===== config.mk =====
export PLATFORM = ihp-sg13g2
export DESIGN_NAME = snes_csync_gen
export DESIGN_NICKNAME = d
export VERILOG_FILES = /design/src/rtl/snes_csync_gen.sv
export SDC_FILE = /design/constraint.sdc
export NUM_CORES = 1
export LEC_CHECK = 0
export BUFFER_PORTS_ARGS = -buffer_cell sg13g2_buf_2
export CORE_UTILIZATION = 40
export CTS_CLUSTER_SIZE = 7
export DETAILED_ROUTE_END_ITERATION = 8
export PLACE_DENSITY = 0.67
export SYNTH_ARGS = -nofsm -noshare
export SYNTH_HDL_FRONTEND = slang
export SYNTH_SLANG_ARGS = --single-unit

===== constraint.sdc =====
create_clock -name MCLK_i -period 1.3 [get_ports MCLK_i]
set_clock_uncertainty 0.15 [all_clocks]
set_input_delay 0.195 -clock MCLK_i [delete_from_list [all_inputs] [get_ports MCLK_i]]
set_output_delay 0.195 -clock MCLK_i [all_outputs]
set_load 0.1 [all_outputs]

===== src/rtl/snes_csync_gen.sv =====
// -----------------------------------------------------------------------------
// snes_csync_gen
//   SNES PPU-style composite sync generator. Counts master clocks into dots,
//   lines and fields and drives an active-low CSYNC. It reproduces the PPU
//   short-line quirk: line SHORT_LINE of odd non-interlaced fields is 1360
//   mclk instead of 1364. In interlace mode, field 0 carries one extra line,
//   and that last line ends at H_TOTAL/2 (a half line).
//
//   Optional feature macro: CSYNC_SERRATION_EN
//     defined   : vsync lines carry two serrated broad pulses per line
//     undefined : vsync lines carry one broad pulse per line
//
// Ports
//   MCLK_i       in   1  master clock (21.477 MHz)
//   RST_N_i      in   1  synchronous active-low reset
//   EN_i         in   1  count enable; low freezes every register
//   INTERLACE_i  in   1  interlace request, sampled only at a field wrap
//   CSYNC_o      out  1  composite sync, active low
//   DOT_EN_o     out  1  one-mclk dot strobe (h_cnt[1:0]==0)
//   LINE_o       out  9  current line index
//   FIELD_o      out  1  field parity
//   SHORT_o      out  1  high for the whole duration of a short line
//
// Every output is registered, so it shows the counter state of the
// previous cycle.
// -----------------------------------------------------------------------------
module snes_csync_gen #(
   parameter int H_TOTAL    = 1364,
   parameter int H_SHORT    = 1360,
   parameter int HSYNC_LEN  = 100,
   parameter int V_TOTAL    = 262,
   parameter int VSYNC_LINE = 240,
   parameter int VSYNC_CNT  = 3,
   parameter int SHORT_LINE = 240
) (
   input  logic       MCLK_i,
   input  logic       RST_N_i,
   input  logic       EN_i,
   input  logic       INTERLACE_i,
   output logic       CSYNC_o,
   output logic       DOT_EN_o,
   output logic [8:0] LINE_o,
   output logic       FIELD_o,
   output logic       SHORT_o
);

   localparam logic [10:0] H_TOTAL_W = 11'(H_TOTAL);
   localparam logic [10:0] H_SHORT_W = 11'(H_SHORT);
   localparam logic [10:0] HSYNC_W   = 11'(HSYNC_LEN);
   localparam logic [10:0] H_HALF_W  = 11'(H_TOTAL / 2);
   localparam logic [8:0]  V_TOTAL_W = 9'(V_TOTAL);
   localparam logic [8:0]  VS_LO_W   = 9'(VSYNC_LINE);
   localparam logic [8:0]  VS_HI_W   = 9'(VSYNC_LINE + VSYNC_CNT);
   localparam logic [8:0]  SHORT_W   = 9'(SHORT_LINE);
`ifdef CSYNC_SERRATION_EN
   localparam logic [10:0] BROAD_A_W = 11'(H_TOTAL / 2 - HSYNC_LEN);
   localparam logic [10:0] BROAD_B_W = 11'(H_TOTAL - HSYNC_LEN);
`endif

   // counter state
   logic [10:0] h_cnt_q, h_cnt_d;
   logic [8:0]  line_q,  line_d;
   logic        field_q, field_d;
   logic        ilace_q, ilace_d;
   // short-line flag, decided when the line starts and held for the line
   logic        short_q, short_d;

   // output registers
   logic        csync_q, csync_d;
   logic        dot_en_q, dot_en_d;
   logic [8:0]  line_o_q, line_o_d;
   logic        field_o_q, field_o_d;
   logic        short_o_q, short_o_d;

   logic [10:0] h_end;
   logic [10:0] h_last;
   logic [8:0]  v_last;
   logic        half_line;
   logic        vsync_line;

   always_comb begin
      h_cnt_d = h_cnt_q;
      line_d  = line_q;
      field_d = field_q;
      ilace_d = ilace_q;
      short_d = short_q;

      h_end = short_q ? H_SHORT_W : H_TOTAL_W;

      // interlaced field 0 is one line longer, and that last line is a half line
      v_last    = (ilace_q && !field_q) ? V_TOTAL_W : V_TOTAL_W - 9'd1;
      half_line = ilace_q && !field_q && (line_q == v_last);
      h_last    = half_line ? H_HALF_W - 11'd1 : h_end - 11'd1;

      if (h_cnt_q == h_last) begin
         h_cnt_d = 11'd0;
         if (line_q == v_last) begin
            line_d  = 9'd0;
            field_d = !field_q;
            ilace_d = INTERLACE_i;
         end else begin
            line_d = line_q + 9'd1;
         end
         // decide the next line's length now so it stays fixed for the whole line
         short_d = (line_d == SHORT_W) && field_d && !ilace_d;
      end else begin
         h_cnt_d = h_cnt_q + 11'd1;
      end

      vsync_line = (line_q >= VS_LO_W) && (line_q < VS_HI_W);

      if (!vsync_line) begin
         csync_d = !(h_cnt_q < HSYNC_W);
      end else begin
`ifdef CSYNC_SERRATION_EN
         csync_d = !((h_cnt_q < BROAD_A_W) ||
                     ((h_cnt_q >= H_HALF_W) && (h_cnt_q < BROAD_B_W)));
`else
         csync_d = !(h_cnt_q < (h_end - HSYNC_W));
`endif
      end

      dot_en_d  = (h_cnt_q[1:0] == 2'd0);
      line_o_d  = line_q;
      field_o_d = field_q;
      short_o_d = short_q;
   end

   always_ff @(posedge MCLK_i) begin
      if (!RST_N_i) begin
         h_cnt_q   <= 11'd0;
         line_q    <= 9'd0;
         field_q   <= 1'b0;
         ilace_q   <= 1'b0;
         short_q   <= 1'b0;
         csync_q   <= 1'b1;
         dot_en_q  <= 1'b0;
         line_o_q  <= 9'd0;
         field_o_q <= 1'b0;
         short_o_q <= 1'b0;
      end else if (EN_i) begin
         h_cnt_q   <= h_cnt_d;
         line_q    <= line_d;
         field_q   <= field_d;
         ilace_q   <= ilace_d;
         short_q   <= short_d;
         csync_q   <= csync_d;
         dot_en_q  <= dot_en_d;
         line_o_q  <= line_o_d;
         field_o_q <= field_o_d;
         short_o_q <= short_o_d;
      end
   end

   assign CSYNC_o  = csync_q;
   assign DOT_EN_o = dot_en_q;
   assign LINE_o   = line_o_q;
   assign FIELD_o  = field_o_q;
   assign SHORT_o  = short_o_q;

endmodule


==> metrics, run 1 <==
outcome=complete, but fails checks; failing checks=setup timing; Fin. Hold Viols=0; crit path DAT=1.46 ns; Peak supply drop=0.00275 V; final wirelength=just under 7000 um; Num Clock Sinks=36; first-pass GRT wire length=11000 um; antenna diode instance count=0; final setup vio count=23; drt wl/cell=~19 um; Worst-Skew Late Latency=roughly 0.23 ns; data required time at the worst endpoint=1.26 ns; synth warn=1; Clock Pin Slew Worst Setup and Hold Paths=approximately 0.04 ns; fin crit period=roughly 1.5 ns; area growth from synthesis to layout=33.4%; critical path's largest stage delay=0.20 ns; Pre-Repair DR Iteration Count=4; Post-synth top flop=dfrbpq_1; Vias=between 1500 and 2000; Fill cells=around 500; hold wc startpoint=RST_N_i; CP startpoint kind=flop; Metal3 GRT Util=between 8 and 9%; detailed placement HPWL=between 5000 and 6000 um; syn_area_per_cell=~16 um^2; Site Rows=24; DIE AREA=~17000 um^2; die height=about 130 um; placed cell areas=around 4400 um^2; Max Buffers Root-to-Sink=2; DRT antenna net count=0; number of global-route vias before repair=1884; crit-path cells=nand2b_2 > nor4_2 > a221oi_1 > o21ai_1 > buf_2 > nand2_2 > buf_8 > nor2_2; part of the Yosys area used for sequential elements=about half; Root Buffer=buf_4; Final Power=around 2.1 mW; RSZ-0062 raised after global routing=true; Synth Cell Area=about 3600 um^2; routability cong.=about 0.46; largest net degree at the start of global routing=9; CTS tree=built; total global-route track usage=around 5.7%; Mapped Cells=~220; Initial Util=between 40% and 50%; Worst Setup End Kind=flop; TNS Setup=-3.75 ns; share of cells above drive strength 1=21.5%; Hold-fix buffers, CTS=0; R2R Path End=h_cnt_q[4]; # IOs=17; hold crit path type=in2reg; Core Area=8530 um^2; slowest stage cell, crit path=o21ai_1; Chip Width=between 100 and 150 um; Max H-tree Level=3; GRT overflow=0; max cap viols=0; TAP cells=0; #FFs+latches synth=36; Worst Setup Path Type=reg2reg; final setup margin=-0.198 ns; final cycle utilization of the critical path=115%; pins over their fanout limit=0; nets=360; Metal4 Usage GRT=less than 1%; Pwr Density=between 400 and 500 nW/um^2; CTS buffer count=9; post-route design area=between 4000 and 5000 um^2; Metal2 usage=14.4%; slew of the pin with the lowest slew margin=~0.31 ns; Min-Delay Endpoint=line_o_d[8]; Initial DRC Count=between 90 and 100; R2R Setup Slk=-0.20 ns; initial antenna violation count=0; Worst Path Max Fanout=5; Min-Delay Path Depth=3; DRC=0; Via density=about 5.3; most used routing layer=Metal2; reg2reg path depth=8; worst reg2reg startpoint=line_o_d[6]; synth unique cells=36; Slew Limit Headroom=between 80% and 90%; Leak Pwr=252 nW; input/output buffers=16; highest clock rate=between 600 and 700 MHz; Slew Limit Fails=0
==> cells in the final DEF (no fill, tap or decap), types with 5 or more instances in the layout <==
cell,Yosys,layout
nor3_1,5,5
buf_4,1,10
xor2_1,7,7
tiehi,1,36
buf_2,1,25
nor2_1,26,17
xnor2_1,6,6
o21ai_1,14,14
nand4_1,5,5
buf_1,5,66
dfrbpq_1,36,26
a21oi_1,24,20
nand2b_1,13,12
nand3_1,9,9
inv_1,9,13
dfrbpq_2,0,10
nor2_2,0,9
nand2_1,24,23
==> cells in the mapped netlist, types with 3 or more instances <==
| cell type | count | share of area, % |
|---|---|---|
| nand2_1 | 24 | 4.9 |
| nand4_1 | 5 | 1.5 |
| and2_1 | 4 | 1.0 |
| or3_2 | 4 | 1.6 |
| nand3_1 | 9 | 2.3 |
| nor2_1 | 26 | 5.3 |
| inv_1 | 9 | 1.4 |
| nor2b_1 | 5 | 1.3 |
| o21ai_1 | 14 | 3.5 |
| nand2b_1 | 13 | 3.3 |
| nor3_1 | 5 | 1.3 |
| xnor2_1 | 6 | 2.4 |
| dfrbpq_1 | 36 | 49 |
| xor2_1 | 7 | 2.8 |
| buf_8 | 3 | 2.0 |
| buf_1 | 5 | 1.0 |
| a21oi_1 | 24 | 6.1 |
==> worst max-delay path: cells and delay by family, from the launching register on <==
| kind | cells | cell delay [ns] |
|---|---|---|
| AO/OA/AOI/OAI | 2 | 0.34 |
| flip-flops | 1 | 0.19 |
| buffers and inverters | 2 | 0.26 |
| AND/OR/NAND/NOR | 4 | 0.45 |
==> per-stage QoR <==
stage	hold WS [ns]	setup WS, ns	utilization (%)	std cells
after detailed placement	0.146	-0.172	51.1	330
after global routing	0.0491	-0.248	56.1	358
after floorplan	0.142	0.000874	-	259
after CTS	0.0566	-0.168	54.9	353
after global placement	0.143	-0.138	51.1	330
final	0.0569	-0.198	56.1	358
==> routing by layer <==
metal / wire length (um) / up-vias
Metal5: 0 / -
Metal4: 360 / 2
Metal3: 2850 / 57
Metal2: 3580 / 805
Metal1: - / 1019
==> cell type report <==
class / count / area (um^2) / area share (%)
Clock buffer: 9 / 131 / 2.73
Clock inverter: 4 / 21.8 / 0.455
Inverter: 9 / 49.0 / 1.02
Multi-Input combinational cell: 168 / 1730 / 36.1
Sequential cell: 36 / 1780 / 37.2
Tie cell: 36 / 261 / 5.46
Timing Repair Buffer: 96 / 815 / 17.0
==> power breakdown <==
part	switching, mW	total, mW	internal [mW]
Combinational	0.0653	0.0960	0.0307
Clock	0.267	0.530	0.263
Sequential	0.00537	1.51	1.51
Total	0.338	2.14	1.80
==> registers in the layout, summed over array words and instances (netlist names) <==
register / cells
line_o_d: 9
ilace_q: 1
DOT_EN_o: 1
FIELD_o: 1
short_o_d: 1
LINE_o: 9
h_cnt_q: 11
CSYNC_o: 1
SHORT_o: 1
field_o_d: 1
==> logic make-up after synthesis <==
kind of cell | after synthesis | synth area share [%]
compound gates | 41 | 10.7
mux | 2 | 1.01
simple gates | 112 | 28.8
other cells | 1 | 0.202
buf+inv | 19 | 5.00
xor+xnor | 13 | 5.26
flops | 36 | 49.1
==> worst max path at each step <==
stage,slack (ns),endpoint,startpoint,depth (start not counted)
after floorplan,0.0009,line_o_d[7],line_o_d[3],8
after global routing,-0.25,h_cnt_q[3],line_o_d[5],8
after global placement,-0.14,h_cnt_q[9],line_o_d[6],8
final,-0.20,h_cnt_q[4],line_o_d[6],8
after detailed placement,-0.17,ilace_q,h_cnt_q[6],7
after CTS,-0.17,ilace_q,h_cnt_q[9],8
==> what timing repair did <==
action                     CTS  global route
pin swaps                   29            11
setup buffers               10             7
resized for setup           19            18
setup endpoints to repair   23            23
No activity file was read; power rests on OpenSTA's default activity.
==> inputs of run 2 (changes only) <==
--- a/config.mk
+++ b/config.mk
@@ -6,6 +6,7 @@
 export NUM_CORES = 1
 export LEC_CHECK = 0
 export BUFFER_PORTS_ARGS = -buffer_cell sg13g2_buf_2
+export CORE_MARGIN = 24
 export CORE_UTILIZATION = 40
 export CTS_CLUSTER_SIZE = 7
 export DETAILED_ROUTE_END_ITERATION = 8
==> run 2 against run 1 <==
Maximum frequency up 6.5%. Final area grew 1.4%. Non-clock buffer count is 10 higher. Worst hold slack worse by 0.012 ns. First-iteration DRC count increased by 3.3%. Die area rose by 21%. Count of clock-buffer cells in the layout increased by 1. Critical path type unchanged. Worst setup slack gained 0.091 ns. Flip-flop and latch count did not move. Combinational power fell by 0.4%. Sequential power about the same. The flow still finishes with violations (setup timing).
==> metrics, run 2 (synthesized netlist as in run 1, its figures left out) <==
outcome=complete, but fails checks (unchanged); failing checks=setup timing (unchanged); hold crit path type=in2reg (unchanged); # IOs=17 (unchanged); CP startpoint kind=flop (unchanged); Top reg by flops=h_cnt_q (unchanged); dpl ws=-0.117 ns (was -0.172 ns); CTS tree=built (unchanged); routability cong.=0.455 (was 0.459); Final Power=2.15 mW (was 2.14 mW); hold wc startpoint=RST_N_i (unchanged); share of cells above drive strength 1=20.9% (was 21.5%); pins over their fanout limit=0 (unchanged); max reg flops=11 (unchanged); leading cell type in the layout, fill and taps excluded=buf_1 (unchanged); Pwr Density=442 nW/um^2 (was 447 nW/um^2); worst reg2reg startpoint=line_o_d[6] (unchanged); data required time at the worst endpoint=1.26 ns (about the same); crit path DAT=1.36 ns (was 1.46 ns); RSZ-0062 raised after global routing=true (unchanged); Metal2 usage=12.7% (was 14.4%); Clock Pin Slew Worst Setup and Hold Paths=0.04 ns (about the same); Hold-fix buffers, CTS=0 (unchanged); CTS buffer count=9 (unchanged); Fin. Hold Viols=0 (unchanged); slew of the pin with the lowest slew margin=0.307 ns (was 0.314 ns); Max H-tree Level=3 (unchanged); Vias=1844 (was 1883); DRT antenna net count=0 (unchanged); highest clock rate=711 MHz (was 667 MHz); DIE AREA=20400 um^2 (was 16800 um^2); Metal4 Usage GRT=0% (was 0.385%); Via density=5.00 (was 5.26); Leak Pwr=252 nW (about the same); placed cell areas=4410 um^2 (was 4360 um^2); Core Area=8580 um^2 (was 8530 um^2); input/output buffers=16 (unchanged); number of global-route vias before repair=1938 (was 1884); detailed placement HPWL=5140 um (was 5000 um); final setup vio count=22 (was 23); Slew Limit Fails=0 (unchanged); most used routing layer=Metal2 (unchanged); final cycle utilization of the critical path=108% (was 115%); initial antenna violation count=0 (unchanged); Chip Width=143 um (was 130 um); die height=143 um (was 130 um); first-pass GRT wire length=11400 um (was 11000 um); TAP cells=0 (unchanged); GRT overflow=0 (unchanged); Root Buffer=buf_4 (unchanged); Worst-Skew Late Latency=0.22 ns (was 0.23 ns); Num Clock Sinks=36 (unchanged); total global-route track usage=4.94% (was 5.75%); area growth from synthesis to layout=35.2% (was 33.4%); fin crit period=1.41 ns (was 1.50 ns); Initial DRC Count=95 (was 92); Peak supply drop=0.00569 V (was 0.00275 V); Worst Setup Path Type=reg2reg (unchanged); TNS Setup=-1.92 ns (was -3.75 ns); Pre-Repair DR Iteration Count=4 (unchanged); post-route design area=4850 um^2 (was 4790 um^2); Fill cells=487 (was 488); Worst Path Max Fanout=4 (was 5); final setup margin=-0.107 ns (was -0.198 ns); Metal3 GRT Util=7.64% (was 8.92%); worst setup path startpoint=line_o_d[6] (unchanged); Slew Limit Headroom=87.8% (was 87.5%); Util after Layout=56.6% (was 56.1%); Max Buffers Root-to-Sink=2 (unchanged); Post-Place Cells=338 (was 330); drt wl/cell=18.3 um (was 18.9 um); hold slack final=0.0453 ns (was 0.0569 ns); max cap viols=0 (unchanged); most frequent cells in the layout=buf_1 (76), tiehi (36), dfrbpq_1 (29), buf_2 (27) (was buf_1 (66), tiehi (36), dfrbpq_1 (26), buf_2 (25), nand2_1 (23)); nets=370 (was 360); Cell Count, Final, Fillers Out=369 (was 358); DRC=0 (unchanged); largest net degree at the start of global routing=9 (unchanged); Site Rows=24 (unchanged); Worst Setup End Kind=flop (unchanged); Initial Util=41.9% (was 42.1%); final wirelength=6760 um (was 6780 um); antenna diode instance count=0 (unchanged)
==> run 2: layout make-up <==
class,instances,area (um^2),share of cell area (%)
Sequential cell,36,1780,36.6
Clock buffer,10,138,2.84
Clock inverter,4,21.8,0.449
Multi-Input combinational cell,168,1730,35.7
Timing Repair Buffer,106,875,18.0
Inverter,9,49.0,1.01
Tie cell,36,261,5.38
==> run 2: worst max-delay path, stage by stage, from the launching register on <==
cell      delay [ns]
dfrbpq_2        0.19
nand2b_2        0.11
nor4_2          0.16
a221oi_1        0.12
buf_1           0.09
o21ai_1         0.22
buf_1           0.13
xnor2_1         0.09
nor2_1          0.04
==> run 2: routing by layer <==
layer	share of wire (%)	wire (um)
Metal2	54	3640
Metal5	0	0
Metal4	2.0	133
Metal3	44	2990
==> run 2: timing repair <==
item | CTS | global route
resized for setup | 18 | 16
endpoints found under the setup margin | 23 | 23
pin swaps | 23 | 17
setup buffers | 13 | 4
==> run 2: path summary, 6_finish.rpt <==
| kind | endpoint | slack (ns) | cells past startpoint |
|---|---|---|---|
| worst max-delay path | line_o_d[4] | -0.11 | 8 |
| worst max register to register | line_o_d[4] | -0.11 | 8 |
| worst min register to register | LINE_o[2] | 0.16 | 2 |
| worst min-delay path | short_o_d | 0.05 | 3 |
==> run 2: where the power goes <==
group / switching, mW / internal [mW]
logic: 0.0652 / 0.0304
registers: 0.00450 / 1.51
clock network: 0.268 / 0.272
total: 0.337 / 1.81
==> inputs of run 3 (changes only) <==
--- a/config.mk
+++ b/config.mk
@@ -10,7 +10,6 @@
 export CORE_UTILIZATION = 40
 export CTS_CLUSTER_SIZE = 7
 export DETAILED_ROUTE_END_ITERATION = 8
-export PLACE_DENSITY = 0.67
 export SYNTH_ARGS = -nofsm -noshare
 export SYNTH_HDL_FRONTEND = slang
 export SYNTH_SLANG_ARGS = --single-unit
==> run 3 against run 2 <==
Highest routed layer is now Metal5. Critical path type unchanged. The run still ends with setup timing unresolved. Register-to-register slack got worse by 0.03 ns. Sequential power about the same. Die area unchanged. Wire length decreased by 0.83%. Worst hold slack improved by 0.0033 ns.
==> metrics, run 3 (synthesized netlist as in run 1, its figures left out) <==
reg2reg path depth=8 (unchanged); R2R Path End=h_cnt_q[10] (was line_o_d[4]); sequential cell area=1780 um^2 (unchanged); Clock Pin Slew Worst Setup and Hold Paths=0.04 ns (about the same); Cell Count, Final, Fillers Out=358 (was 369); die height=143 um (unchanged); Peak supply drop=0.00341 V (was 0.00569 V); Max Buffers Root-to-Sink=2 (unchanged); area of the multi-input gates=1730 um^2 (about the same); GRT overflow=0 (unchanged); R2R Setup Slk=-0.13 ns (was -0.11 ns); max cap viols=0 (unchanged); DRC=0 (unchanged); Worst-Skew Late Latency=0.23 ns (was 0.22 ns); RSZ-0062 raised after global routing=true (unchanged); highest clock rate=698 MHz (was 711 MHz); Leak Pwr=255 nW (was 252 nW); input/output buffers=16 (unchanged); Chip Width=143 um (unchanged); hold crit path type=in2reg (unchanged); Post-Place Cells=328 (was 338); Top reg by flops=h_cnt_q (unchanged); most frequent cells in the layout=buf_1 (66), tiehi (36), dfrbpq_1 (29), buf_2 (26), nand2_1 (23) (was buf_1 (76), tiehi (36), dfrbpq_1 (29), buf_2 (27)); max reg flops=11 (unchanged); Metal2 Wirelength=3670 um (was 3640 um); Slew Limit Fails=0 (unchanged); routability cong.=0.461 (was 0.455); Min-Delay Path Depth=3 (unchanged); Slew Limit Headroom=91.0% (was 87.8%); largest net degree at the start of global routing=9 (unchanged); drt wl/cell=18.7 um (was 18.3 um); number of global-route vias before repair=1862 (was 1938); Site Rows=24 (unchanged); DR WL Metal4=56 um (was 133 um); Worst Path Max Fanout=5 (was 4); TAP cells=0 (unchanged); Min-Delay Endpoint=short_o_d (unchanged); Sequential Power Share=69.7% (was 70.4%); leading cell type in the layout, fill and taps excluded=buf_1 (unchanged); Core Area=8580 um^2 (unchanged); data required time at the worst endpoint=1.26 ns (about the same); dpl ws=-0.124 ns (was -0.117 ns); # IOs=17 (unchanged); CTS tree=built (unchanged); pins over their fanout limit=0 (unchanged); Worst Setup Path Type=reg2reg (unchanged); DIE AREA=20400 um^2 (unchanged); Metal3 WL=2970 um (was 2990 um); first-pass GRT wire length=10800 um (was 11400 um); Logic pwr share=4.3% (was 4.5%); Via density=5.06 (was 5.00); Initial DRC Count=103 (was 95); Pint=1.82 mW (was 1.81 mW); area growth from synthesis to layout=32.7% (was 35.2%); Initial Util=41.9% (unchanged); detailed placement HPWL=5020 um (was 5140 um); failing checks=setup timing (unchanged); nets=357 (was 370); total global-route track usage=4.75% (was 4.94%); Fin. Hold Viols=0 (unchanged); final setup vio count=23 (was 22); hold wc startpoint=RST_N_i (unchanged); final setup margin=-0.132 ns (was -0.107 ns); DRT antenna net count=0 (unchanged); Worst Setup End Kind=flop (unchanged); final cycle utilization of the critical path=110% (was 108%); Pwr Density=455 nW/um^2 (was 442 nW/um^2); Num Clock Sinks=36 (unchanged); share of cells above drive strength 1=21.2% (was 20.9%); crit path DAT=1.39 ns (was 1.36 ns); slew of the pin with the lowest slew margin=0.225 ns (was 0.307 ns); antenna diode instance count=0 (unchanged); Pre-Repair DR Iteration Count=4 (unchanged); switch share=15.9% (was 15.7%); fin crit period=1.43 ns (was 1.41 ns); Root Buffer=buf_4 (unchanged); Fill cells=503 (was 487); Max H-tree Level=3 (unchanged); initial antenna violation count=0 (unchanged); final wirelength=6700 um (was 6760 um); CTS buffer count=9 (unchanged); outcome=complete, but fails checks (unchanged); Vias=1812 (was 1844); Clock Power Share=26.0% (was 25.1%); worst reg2reg startpoint=h_cnt_q[3] (was line_o_d[6]); CP startpoint kind=flop (unchanged); Psw=0.344 mW (was 0.337 mW); Util after Layout=55.6% (was 56.6%)
[run 3: repair_timing]
| action | CTS | global route |
|---|---|---|
| pin swaps | 24 | 11 |
| setup endpoints to repair | 23 | 23 |
| resized for setup | 21 | 10 |
| hold buffers | 0 | 0 |
| setup buffers | 10 | 4 |
[run 3: power by group through the flow]
stage	clock network, mW	registers [mW]	logic [mW]
floorplan	0	1.55	0.0444
global placement	0	1.53	0.0863
detailed placement	0	1.53	0.0865
CTS	0.585	1.51	0.0922
global route	0.642	1.51	0.105
finish	0.563	1.51	0.0933
[run 3: worst max-delay path, stage by stage, from the launching register on]
cell and delay [ns]:
dfrbpq_1 0.22, buf_1 0.09, buf_1 0.15, nand3_1 0.15, nor3_2 0.12, and3_1 0.17
nand3_1 0.10, xor2_1 0.12, nor2_2 0.06
[run 3: area by class of cell]
class / instances / area share [%]
clock buffer: 12 / 3.20
clock inverter: 4 / 0.457
inverter: 9 / 1.07
multi-input combinational: 168 / 36.4
sequential: 36 / 37.3
tie: 36 / 5.48
timing repair buffer: 93 / 16.1
[run 3: worst max path at each step]
stage | startpoint | to | cells after the start
after floorplan | line_o_d[3] | line_o_d[7] | 8
after CTS | line_o_d[4] | line_o_d[4] | 8
after detailed placement | short_o_d | line_o_d[7] | 9
after global placement | short_o_d | line_o_d[7] | 7
after global routing | short_o_d | line_o_d[1] | 9
final | h_cnt_q[3] | h_cnt_q[10] | 8
[run 3: per-layer routing]
metal / share of wire [%] / track usage (%) / vias up
Metal3: 44 / 7.61 / 12
Metal1: - / - / 1012
Metal5: 0.045 / 0 / -
Metal2: 55 / 11.9 / 786
Metal4: 0.84 / 0 / 2
[run 3: through the flow]
stage	TNS, ns	total power, mW	hold WS (ns)	area [um^2]
floorplan	0	1.59	0.142	3850
global placement	-1.33	1.61	0.143	4350
detailed placement	-1.55	1.62	0.148	4350
CTS	-1.96	2.19	0.0324	4680
global route	-4.13	2.26	0.0271	4770
finish	-2.17	2.17	0.0486	4770
